**src/rtl/mem_arb_pkg.sv**
```systemverilog
// Shared types and constants for the two-port memory arbiter.
package mem_arb_pkg;

  typedef enum logic {
    PORT_IF = 1'b0,
    PORT_D  = 1'b1
  } port_e;

  localparam logic MEM_RD = 1'b0;
  localparam logic MEM_WR = 1'b1;

  localparam int DEFAULT_XLEN  = 32;
  localparam int DEFAULT_DEPTH = 1024;

endpackage

```
**src/rtl/rr_arb2.sv**
```systemverilog
// Two-way round-robin grant: on a tie the port not granted last wins.
module rr_arb2
  import mem_arb_pkg::*;
(
  input  logic clk_i,
  input  logic rst_i,
  input  logic req_if,
  input  logic req_d,
  output logic gnt_if,
  output logic gnt_d
);

  port_e last_grant;

  // No grant at all while reset is held, so nothing downstream sees a request.
  always_comb begin
    gnt_if = 1'b0;
    gnt_d  = 1'b0;
    if (rst_i) begin
      if (req_if && (!req_d || last_grant == PORT_D)) begin
        gnt_if = 1'b1;
      end else if (req_d) begin
        gnt_d = 1'b1;
      end
    end
  end

  always_ff @(posedge clk_i) begin
    if (!rst_i) begin
      last_grant <= PORT_D;
    end else if (gnt_if) begin
      last_grant <= PORT_IF;
    end else if (gnt_d) begin
      last_grant <= PORT_D;
    end
  end

endmodule

```
**src/rtl/mem_arbiter.sv**
```systemverilog
// Arbiter/sequencer sharing one single-port word memory between the fetch
// port and the load/store port; one response per grant, one cycle later.
module mem_arbiter
  import mem_arb_pkg::*;
#(
  parameter int XLEN  = DEFAULT_XLEN,
  parameter int DEPTH = DEFAULT_DEPTH,
  parameter int IDX_W = $clog2(DEPTH)
) (
  input  logic             clk_i,
  input  logic             rst_i,
  input  logic             if_req_valid_i,
  output logic             if_req_ready_o,
  input  logic [XLEN-1:0]  if_req_addr_i,
  output logic             if_rsp_valid_o,
  output logic [XLEN-1:0]  if_rsp_data_o,
  output logic             if_rsp_err_o,
  input  logic             d_req_valid_i,
  output logic             d_req_ready_o,
  input  logic             d_req_we_i,
  input  logic [XLEN-1:0]  d_req_addr_i,
  input  logic [XLEN-1:0]  d_req_wdata_i,
  output logic             d_rsp_valid_o,
  output logic [XLEN-1:0]  d_rsp_data_o,
  output logic             d_rsp_err_o,
  output logic             mem_rw_o,
  output logic [IDX_W-1:0] mem_addr_o,
  output logic [XLEN-1:0]  mem_data_o,
  input  logic [XLEN-1:0]  mem_out_i
);

  logic            gnt_if;
  logic            gnt_d;
  logic            gnt_any;
  logic [XLEN-1:0] sel_addr;
  logic            misaligned;
  logic            out_of_range;
  logic            req_err;
  logic            is_store;
  logic            do_write;

  logic            vld_if_p1;
  logic            vld_d_p1;
  logic            err_p1;
  logic            rd_p1;

  rr_arb2 u_arb (
    .clk_i  (clk_i),
    .rst_i  (rst_i),
    .req_if (if_req_valid_i),
    .req_d  (d_req_valid_i),
    .gnt_if (gnt_if),
    .gnt_d  (gnt_d)
  );

  assign gnt_any        = gnt_if | gnt_d;
  assign if_req_ready_o = gnt_if;
  assign d_req_ready_o  = gnt_d;

  // Stage p0: grant cycle -- address check and memory drive
  assign sel_addr     = gnt_if ? if_req_addr_i : d_req_addr_i;
  assign misaligned   = |sel_addr[1:0];
  assign out_of_range = |sel_addr[XLEN-1:IDX_W+2];
  assign req_err      = misaligned | out_of_range;
  assign is_store     = gnt_d & d_req_we_i;
  assign do_write     = is_store & ~req_err;

  // Memory has no enable, so idle cycles issue a harmless read of word 0.
  always_comb begin
    mem_rw_o   = MEM_RD;
    mem_addr_o = '0;
    mem_data_o = '0;
    if (gnt_any) begin
      mem_addr_o = sel_addr[IDX_W+1:2];
    end
    if (do_write) begin
      mem_rw_o   = MEM_WR;
      mem_data_o = d_req_wdata_i;
    end
  end

  // Stage p1: response cycle -- registered flags qualify the memory read data
  always_ff @(posedge clk_i) begin
    if (!rst_i) begin
      vld_if_p1 <= 1'b0;
      vld_d_p1  <= 1'b0;
      err_p1    <= 1'b0;
      rd_p1     <= 1'b0;
    end else begin
      vld_if_p1 <= gnt_if;
      vld_d_p1  <= gnt_d;
      err_p1    <= gnt_any & req_err;
      rd_p1     <= gnt_any & ~req_err & ~is_store;
    end
  end

  // Reset arriving in the response cycle suppresses the pending response.
  assign if_rsp_valid_o = rst_i & vld_if_p1;
  assign if_rsp_err_o   = rst_i & vld_if_p1 & err_p1;
  assign if_rsp_data_o  = (rst_i & vld_if_p1 & rd_p1) ? mem_out_i : '0;

  assign d_rsp_valid_o  = rst_i & vld_d_p1;
  assign d_rsp_err_o    = rst_i & vld_d_p1 & err_p1;
  assign d_rsp_data_o   = (rst_i & vld_d_p1 & rd_p1) ? mem_out_i : '0;

endmodule

```
**config.mk**
```make
export PLATFORM = asap7
export DESIGN_NAME = mem_arbiter
export DESIGN_NICKNAME = d
export VERILOG_FILES = /design/src/rtl/mem_arb_pkg.sv /design/src/rtl/rr_arb2.sv /design/src/rtl/mem_arbiter.sv
export SDC_FILE = /design/constraint.sdc
export NUM_CORES = 1
export LEC_CHECK = 0
export ABC_AREA = 1
export BUFFER_PORTS_ARGS = -buffer_cell BUFx3_ASAP7_75t_R
export CAP_MARGIN = 20
export CELL_PAD_IN_SITES_DETAIL_PLACEMENT = 1
export CELL_PAD_IN_SITES_GLOBAL_PLACEMENT = 1
export CORE_UTILIZATION = 19
export CORNER = WC
export DETAILED_ROUTE_END_ITERATION = 7
export HOLD_SLACK_MARGIN = 5.0
export PLACE_DENSITY_LB_ADDON = 0.1
export SYNTH_ARGS = -nofsm -noshare
export SYNTH_HDL_FRONTEND = slang
export SYNTH_SLANG_ARGS = --single-unit
export TNS_END_PERCENT = 100
```
**constraint.sdc**
```tcl
# times in ps, capacitances in fF
create_clock -name clk_i -period 510 [get_ports clk_i]
set_clock_uncertainty 20 [all_clocks]
set_input_delay 51 -clock clk_i [delete_from_list [all_inputs] [get_ports clk_i]]
set_output_delay 51 -clock clk_i [all_outputs]
set_load 10 [all_outputs]
```
==> flow_summary_export.csv, run 1 <==
group,metric,value,unit
worst_setup_path,worstPathMaxFanout,6,
layout,n_antenna_cell,0,
floorplanning,dieArea,153,sq um
cts,cts_tree,"built",
drt,route.detailed.drc,0,
drt,final_antenna_net_count,0,
worst_setup_path,crit_arrival,425,ps
placed_design,numPortBuffers,245,
placed_design,dp_hpwl,850,microns
worst_setup_path,crit_family,"simple AND/OR/NAND/NOR gates",
floorplanning,io_pins,246,
pwr,switching_share,36.7,%
status,outcome,"completed",
sta,setup_violations,0,
sta,timing.final.crit_share,97.2,%
pwr,power_frac_comb,66.4,%
sta,maxSlewViolCount,0,
global_routing,grt_max_degree,65,
drt,dr_total_vias,2896,
global_routing,grt_overflow,0,
logic_synthesis,yosys.area.top_type,"AND3x1",
pwr,leakage,830,nW
drt,dr.first_iter.drc_count,81,
worst_setup_path,worstSetupEndpointType,"output port",
worst_setup_path,worstSetupStartpointType,"register",
min_path,hold_depth,3,
layout,nNetsFinal,610,
drt,via_per_inst,5.25,
sta,fmax,2.02,GHz
pwr,seqPwrFrac,16.8,%
worst_setup_path,cpMaxStageDelayCell,"DFFHQNx1",
pwr,intPower,0.0368,mW
global_routing,grt.total_usage,7.02,%
logic_synthesis,avgSynthCellArea,0.0891,sq um
sta,finalSetupTns,0,ps
global_routing,grt_pass1_wl,1.41,mm
drt,m2Wirelength,280,microns
drt,first_pass_iters,2,
layout,drive_gt1_share,59.0,%
sta,slew_headroom,57.2,%
logic_synthesis,yosysSeqAreaShare,7.14,%
layout,area_growth,119,%
floorplanning,die_w,12.4,microns
floorplanning,start_util,19.3,%
placed_design,dp_cells,539,
layout,n_fill_cell,838,
cts,cts_sinks,5,
floorplanning,die_y,12.4,microns
sta,fin_crit,496,ps
worst_setup_path,cpPeakStageDelay,92,ps
job,cap_violations,0,
drt,drt_wl_total,948,microns
logic_synthesis,yosys-top-cells-area,"AND3x1, NOR2x1, INVx1",
logic_synthesis,syn_inst,229,
layout,final_cell_mix,"BUFx3, AND3x1, NOR2x1, INVx1, NAND2x1",
logic_synthesis,syn_nets,362,
worst_setup_path,cp_num_buf_inv,3,
pwr,power_density,1330,nW/um^2
floorplanning,num_rows,38,
sta,finalHoldViolCount,0,
cts,cts_max_level,1,
logic_synthesis,netlist_area,20.4,sq um
drt,wl_m4,155,microns
sta,worst_pin_slew,137,ps
floorplanning,core,106,sq um
min_path,hold_class,"in2reg",
logic_synthesis,synth_seq_cells,5,
logic_synthesis,netlist.area_leader.share,27.4,%
worst_setup_path,r2r_cells,6,
layout,final_common_cell,"BUFx3",
logic_synthesis,yosysWarnings,1,
cts,clk_pin_slew,20,ps
logic_synthesis,synth_cell_types,19,
worst_setup_path,regToRegSetupSlack,150,ps
pwr,pwr-share-clk,16.8,%
cts,cts_root_buffer,"BUFx2",
cts,clk_latency,53,ps
pwr,p_sw,0.0218,mW
cts,clockBufferDepth,2,
layout,layout.cells.non_filler,552,
worst_setup_path,critPathRequiredTime,439,ps
pwr,vdd_drop_max,432,uV
worst_setup_path,path_cells,"NAND2x2 > NAND3x2 > NAND2x1 > NOR2x1 > OAI21x1 > BUFx6f > BUFx6f > NOR2x1 > BUFx3",
worst_setup_path,path_depth,9,
placed_design,place.gp.congestion,0.552,
cts,cts_made_buffers,3,
drt,wl_m3,383,microns
global_routing,grt_pass1_vias,3021,
drt,drt-wirelength-per-cell,1.72,microns
worst_setup_path,path_class,"reg2out",
## worst paths after layout
| kind | startpoint | end |
|---|---|---|
| setup / recovery | u_arb.last_grant | mem_data_o[18] |
| hold / removal | d_req_we_i | rd_p1 |
| setup reg to reg | u_arb.last_grant | rd_p1 |
| hold reg to reg | u_arb.last_grant | u_arb.last_grant |
## power groups by stage
stage | clock network [mW] | registers, mW | logic (mW)
6_report | 0.00997 | 0.0100 | 0.0395
5_1_grt | 0.0106 | 0.0100 | 0.0413
4_1_cts | 0.0101 | 0.0100 | 0.0397
3_5_place_dp | 0 | 0.0103 | 0.0393
3_3_place_gp | 0 | 0.0103 | 0.0390
2_1_floorplan | 0 | 0.0103 | 0.0159
## registers in the layout, indices dropped and copies added (netlist names)
signal            cells
err_p1                1
vld_d_p1              1
u_arb.last_grant      1
vld_if_p1             1
rd_p1                 1
## kinds of logic (layout without fill, tap and decap cells)
kind of cell	Yosys count	count (layout)	synth area share [%]
AOI/OAI and AO/OA	15	15	9.14
buffers and inverters	57	304	16.1
DFF	5	5	7.14
and+or+nand+nor	152	152	67.6
## synth_stat cells
library cell   n
AND3x1        64
NOR2x1        63
INVx1         37
BUFx2         15
NAND2x1       13
AO22x1        10
DFFHQNx1       5
AND2x2         4
BUFx6f         3
NAND2x2        2
NOR2x2         2
OA211x2        2
OAI21x1        2
OR2x2          2
AO21x1         1
INVx2          1
INVx3          1
NAND3x2        1
NOR3x1         1
## layout make-up
type                       instances  area, sq um  area share [%]
clock buffer                       4        0.292           0.652
sequential                         5         1.46            3.26
inverter                          39         1.76            3.95
tap                               76         2.22            4.96
timing repair buffer             261         23.3            52.1
multi-input combinational        167         15.7            35.1
## metrics by stage
stage	setup slack [ps]	power, mW	utilization [%]	cell area, sq um	hold slack, ps
2_1_floorplan	41.8	0.0262	-	20.4	25.2
3_3_place_gp	48.5	0.0493	40.8	43.2	56.1
3_5_place_dp	39.9	0.0497	40.8	43.2	57.1
4_1_cts	4.49	0.0598	41.3	43.7	15.3
5_1_grt	-0.899	0.0619	42.2	44.7	17.7
6_report	14.5	0.0595	42.2	44.7	17.6
## metal layers
| metal | GRT usage, % | share of wire [%] | up-vias |
|---|---|---|---|
| M1 | - | - | 1215 |
| M2 | 12.5 | 30 | 1279 |
| M3 | 13.1 | 40 | 263 |
| M4 | 4.79 | 16 | 139 |
| M5 | 4.57 | 14 | 0 |
| M6 | 0 | 0 | 0 |
| M7 | 0 | 0 | - |
## what timing repair did
action	4_1_cts	5_1_grt
endpoints found under the setup margin	33	32
setup buffers	1	5
gates resized for setup	2	16
cloned	0	2
endpoints found under the hold margin	1	0
pin swaps	0	0
hold buffers	1	0
## worst min-delay path, delay by kind of cell
family                 cells  cell delay (ps)
buffers and inverters      1               18
and+or+nand+nor            1               13
AOI/OAI and AO/OA          1               27
No activity file was read; power rests on OpenSTA's default activity.
==> inputs of run 2 (changes only) <==
Settings changed: CORE_UTILIZATION 19 to 21, SYNTH_HIERARCHICAL set to 1, SYNTH_MINIMUM_KEEP_SIZE set to 0.
==> flow_summary_export.csv, run 2 <==
group,metric,value,unit
pwr,switching_share,37.8,%
logic_synthesis,synth_top_flop_cell,"DFFHQNx1",
floorplanning,io_pins,246,
cts,clk_latency,52,ps
global_routing,grt_overflow,0,
drt,final_antenna_net_count,0,
drt,wl_m3,424,microns
sta,timing.final.crit_share,111,%
cts,clk_pin_slew,19,ps
drt,route.detailed.drc,0,
placed_design,place.gp.congestion,0.545,
drt,via_per_inst,5.33,
worst_setup_path,crit_arrival,496,ps
drt,wl_m4,140,microns
sta,rsz0062_at_grt,"true",
logic_synthesis,syn_nets,369,
drt,dr.first_iter.drc_count,13,
logic_synthesis,avgSynthCellArea,0.0993,sq um
job,cap_violations,0,
worst_setup_path,worstSetupStartpointType,"register",
status,violations,"negative setup slack",
sta,setup_slack,-57.3,ps
drt,m2Wirelength,326,microns
worst_setup_path,worstPathMaxFanout,6,
global_routing,grt_pass1_wl,1.57,mm
worst_setup_path,path_cells,"AOI211x1 > BUFx6f > INVx11 > NOR2x2 > NAND2x1 > NOR2x1 > NOR2x1 > AOI21x1 > NAND3x2 > BUFx4f > NOR2x2 > BUFx3",
logic_synthesis,netlist_area,23.4,sq um
logic_synthesis,yosys-top-cells-area,"AND3x1, NOR2x2, NOR2x1",
layout,drive_gt1_share,67.8,%
sta,fin_crit,567,ps
drt,dr_total_vias,3004,
cts,cts_tree,"built",
worst_setup_path,path_class,"reg2out",
cts,cts_made_buffers,3,
floorplanning,core,108,sq um
drt,drt-wirelength-per-cell,1.79,microns
drt,drt_wl_total,1.01,mm
cts,cts_setup_buffers,0,
sta,setup_violations,33,
layout,area_growth,112,%
worst_setup_path,cpPeakStageDelay,82,ps
layout,nNetsFinal,622,
placed_design,placed_area,47.0,sq um
logic_synthesis,synth_seq_cells,5,
logic_synthesis,synthArstFlopShare,0,%
cts,cts_root_buffer,"BUFx2",
worst_setup_path,critPathRequiredTime,439,ps
floorplanning,start_util,21.7,%
pwr,pwr-share-clk,15.3,%
status,outcome,"complete, but fails checks",
logic_synthesis,synthTopCellsByCount,"AND3x1, INVx1, NOR2x2",
placed_design,dp_hpwl,923,microns
floorplanning,die_w,12.6,microns
logic_synthesis,syn_inst,236,
worst_setup_path,worstSetupEndpointType,"output port",
pwr,seqPwrFrac,15.3,%
floorplanning,num_rows,38,
global_routing,grt_pass1_vias,3162,
layout,n_antenna_cell,0,
global_routing,grt.total_usage,7.58,%
logic_synthesis,yosysSeqAreaShare,6.22,%
logic_synthesis,synth_cell_types,22,
floorplanning,die_y,12.6,microns
sta,finalHoldViolCount,0,
layout,final_cell_mix,"BUFx3, AND3x1, INVx1, BUFx6f, NOR2x2",
worst_setup_path,cpMaxStageDelayCell,"DFFHQNx1",
pwr,p_sw,0.0243,mW
pwr,power_frac_comb,69.4,%
layout,final_common_cell,"BUFx3",
logic_synthesis,yosysWarnings,33,
floorplanning,dieArea,158,sq um
pwr,vdd_drop_max,450,uV
sta,fmax,1.76,GHz
pwr,intPower,0.0390,mW
cts,cts_max_level,1,
sta,finalSetupTns,-1689,ps
pwr,leakage,998,nW
logic_synthesis,netlist.area_leader.share,25.0,%
layout,final_cell_area,49.7,sq um
global_routing,grt_max_degree,35,
logic_synthesis,yosysMostFrequentCell,"AND3x1",
worst_setup_path,crit_family,"buffers and inverters",
pwr,power_density,1290,nW/um^2
cts,cts_sinks,5,
min_path,hold_class,"in2reg",
worst_setup_path,cp_num_buf_inv,4,
sta,maxSlewViolCount,0,
cts,cts_hold_repair.buffers,0,
sta,slew_headroom,58.4,%
drt,first_pass_iters,3,
sta,worst_pin_slew,133,ps
logic_synthesis,yosys.area.top_type,"AND3x1",
placed_design,numPortBuffers,245,
cts,clockBufferDepth,2,
## run 2: logic make-up (layout without fill, tap and decap cells)
kind of cell | count (synthesis) | after routing | synth area share [%]
buffers and inverters | 62 | 314 | 17.9
AO/OA/AOI/OAI | 22 | 22 | 10.9
flip-flops | 5 | 5 | 6.22
AND/OR/NAND/NOR | 147 | 147 | 65.0
## run 2: repair_timing
item                                    4_1_cts  5_1_grt
pin swaps                                     0        2
gates cloned                                  0        0
resized for setup                            30       48
endpoints found under the setup margin       33       38
## run 2: power groups by stage
stage / combinational, mW / clock, mW / sequential (mW)
final: 0.0446 / 0.00983 / 0.00984
after global placement: 0.0435 / 0 / 0.0101
after floorplan: 0.0195 / 0 / 0.0102
after global routing: 0.0465 / 0.0106 / 0.00985
after CTS: 0.0439 / 0.00993 / 0.00985
after detailed placement: 0.0438 / 0 / 0.0101
## run 2: area by class of cell
type / instances / area (sq um)
Inverter: 45 / 2.20
Tap cell: 76 / 2.22
Fill cell: 821 / 58.4
Timing Repair Buffer: 265 / 25.4
Sequential cell: 5 / 1.46
Clock buffer: 4 / 0.292
Multi-Input combinational cell: 169 / 18.1
## run 2: through the flow
stage | hold slack [ps] | utilization (%) | power (mW) | std cells | setup WS [ps]
6_report | 13.1 | 46.0 | 0.0643 | 564 | -57.3
5_1_grt | 13.2 | 46.0 | 0.0669 | 564 | -85.7
4_1_cts | 14.0 | 44.6 | 0.0637 | 564 | -63.7
3_5_place_dp | 72.8 | 43.5 | 0.0539 | 560 | -3.84
3_3_place_gp | 71.7 | 43.5 | 0.0535 | 560 | -2.46
2_1_floorplan | 42.9 | - | 0.0296 | 236 | -123
## run 2: final timing paths
path / startpoint / endpoint / slack (ps) / cells past startpoint
max: u_arb/last_grant / mem_data_o[7] / -57 / 12
min: rst_i / u_arb/last_grant / 13 / 4
max reg2reg: u_arb/last_grant / rd_p1 / 110 / 8
min reg2reg: u_arb/last_grant / u_arb/last_grant / 113 / 3
## run 2: worst reg2reg max path: stages, from the launching register on
cell,delay (ps)
DFFHQNx1,82
AOI211x1,39
BUFx6f,46
NOR2x1,24
AND3x1,40
NAND2x1,18
AOI21x1,33
BUFx2,41
AND3x1,36
## run 2: routing by layer
metal	GRT usage [%]	part of all wire, %	up-vias
M7	0	0	-
M6	0	0	0
M5	5.55	12	0
M4	4.51	14	124
M3	13.4	42	277
M2	14.2	32	1353
M1	-	-	1250
==> inputs of run 3 (changes only) <==
Settings changed: SKIP_LAST_GASP set to 1.
==> flow_summary_export.csv, run 3 (synthesized netlist as in run 2, its figures left out) <==
group,metric,value,unit
sta,fmax,1.76,GHz
status,violations,"negative setup slack",
pwr,vdd_drop_max,450,uV
global_routing,grt_pass1_vias,3162,
drt,drt_wl_total,1.01,mm
worst_setup_path,worstPathMaxFanout,6,
floorplanning,start_util,21.7,%
worst_setup_path,worstSetupStartpointType,"register",
cts,clk_pin_slew,19,ps
sta,slew_headroom,58.4,%
cts,cts_made_buffers,3,
sta,holdWs,13.1,ps
floorplanning,die_w,12.6,microns
layout,n_fill_cell,821,
job,cap_violations,0,
cts,clockBufferDepth,2,
floorplanning,core,108,sq um
cts,cts_tree,"built",
sta,finalHoldViolCount,0,
drt,route.detailed.drc,0,
drt,wl_m4,140,microns
floorplanning,num_rows,38,
cts,cts_sinks,5,
floorplanning,die_y,12.6,microns
worst_setup_path,worstSetupEndpointType,"output port",
drt,dr_total_vias,3004,
drt,top_layer,"M5",
sta,setup_violations,33,
sta,setup_slack,-57.3,ps
min_path,hold_class,"in2reg",
floorplanning,dieArea,158,sq um
layout,multi_input_area,18.1,sq um
layout,final_common_cell,"BUFx3",
layout,area_growth,112,%
cts,cts_root_buffer,"BUFx2",
worst_setup_path,critPathRequiredTime,439,ps
pwr,leakage,994,nW
drt,m2Wirelength,326,microns
sta,maxSlewViolCount,0,
pwr,power_density,1300,nW/um^2
cts,clk_latency,52,ps
sta,timing.final.crit_share,111,%
sta,fin_crit,567,ps
layout,final_cell_mix,"BUFx3, AND3x1, INVx1, BUFx6f, NOR2x2",
drt,wl_m3,424,microns
layout,regArea,1.46,sq um
cts,cts_hold_repair.buffers,0,
worst_setup_path,path_class,"reg2out",
drt,via_per_inst,5.33,
placed_design,dp_hpwl,923,microns
drt,first_pass_iters,3,
worst_setup_path,crit_arrival,496,ps
global_routing,grt_overflow,0,
global_routing,grt_pass1_wl,1.57,mm
sta,worst_pin_slew,133,ps
placed_design,detailedPlace.worstSlack,-3.84,ps
drt,dr.first_iter.drc_count,13,
floorplanning,io_pins,246,
layout,n_antenna_cell,0,
layout,drive_gt1_share,67.8,%
global_routing,grt.total_usage,7.58,%
cts,cts_max_level,1,
drt,final_antenna_net_count,0,
drt,drt-wirelength-per-cell,1.79,microns
global_routing,grt_max_degree,35,
sta,finalSetupTns,-1696,ps
placed_design,place.gp.congestion,0.545,
sta,rsz0062_at_grt,"true",
status,outcome,"complete, but fails checks",
placed_design,numPortBuffers,245,
layout,nNetsFinal,622,
run 3: cell count changes in the layout (fill, tap and decap cells not counted):
cell    before  now
BUFx3      214  215
BUFx6f      39   38
run 3: report_power, final:
group          switching (mW)  leakage [nW]  internal (mW)  total [mW]
Clock                 0.00372          3.77        0.00610     0.00983
Combinational          0.0204           977         0.0233      0.0446
Sequential           0.000177          13.9        0.00965     0.00984
Total                  0.0243           994         0.0390      0.0643
run 3: worst max-delay path, cell delays in order, from the launching register on:
cell and delay (ps):
DFFHQNx1 82, AOI211x1 39, BUFx6f 46, INVx11 14, NOR2x2 13, NAND2x1 17, NOR2x1 19, NOR2x1 19
AOI21x1 25, NAND3x2 50, BUFx4f 52, NOR2x2 17, BUFx3 45
run 3: layout make-up:
class	instances	share of cell area, %
Timing Repair Buffer	265	51.1
Clock buffer	4	0.588
Multi-Input combinational cell	169	36.4
Tap cell	76	4.47
Inverter	45	4.44
Sequential cell	5	2.94
run 3: layer usage:
layer	global-route usage (%)	up-vias
M1	-	1250
M2	14.2	1353
M3	13.4	277
M4	4.51	124
M5	5.55	0
M6	0	0
M7	0	-
run 3: timing repair:
action                                  4_1_cts  5_1_grt
pin swaps                                     0        2
gates resized for setup                      30       46
endpoints found under the setup margin       33       38
setup buffers                                 0        0
run 3: worst paths after layout:
kind                                        from          endpoint  slack, ps  cells after the start
worst max-delay path            u_arb/last_grant     mem_data_o[7]        -57                     12
worst max register to register  u_arb/last_grant             rd_p1        110                      8
worst min-delay path                       rst_i  u_arb/last_grant         13                      4
worst min register to register  u_arb/last_grant  u_arb/last_grant        113                      3
run 3: per-stage QoR:
stage	instances	instance area, sq um	total power, mW	utilization [%]
after floorplan	236	23.5	0.0296	-
after global placement	560	47.0	0.0535	43.5
after detailed placement	560	47.0	0.0539	43.5
after CTS	564	48.1	0.0637	44.6
after global routing	564	49.6	0.0669	45.9
final	564	49.6	0.0643	45.9
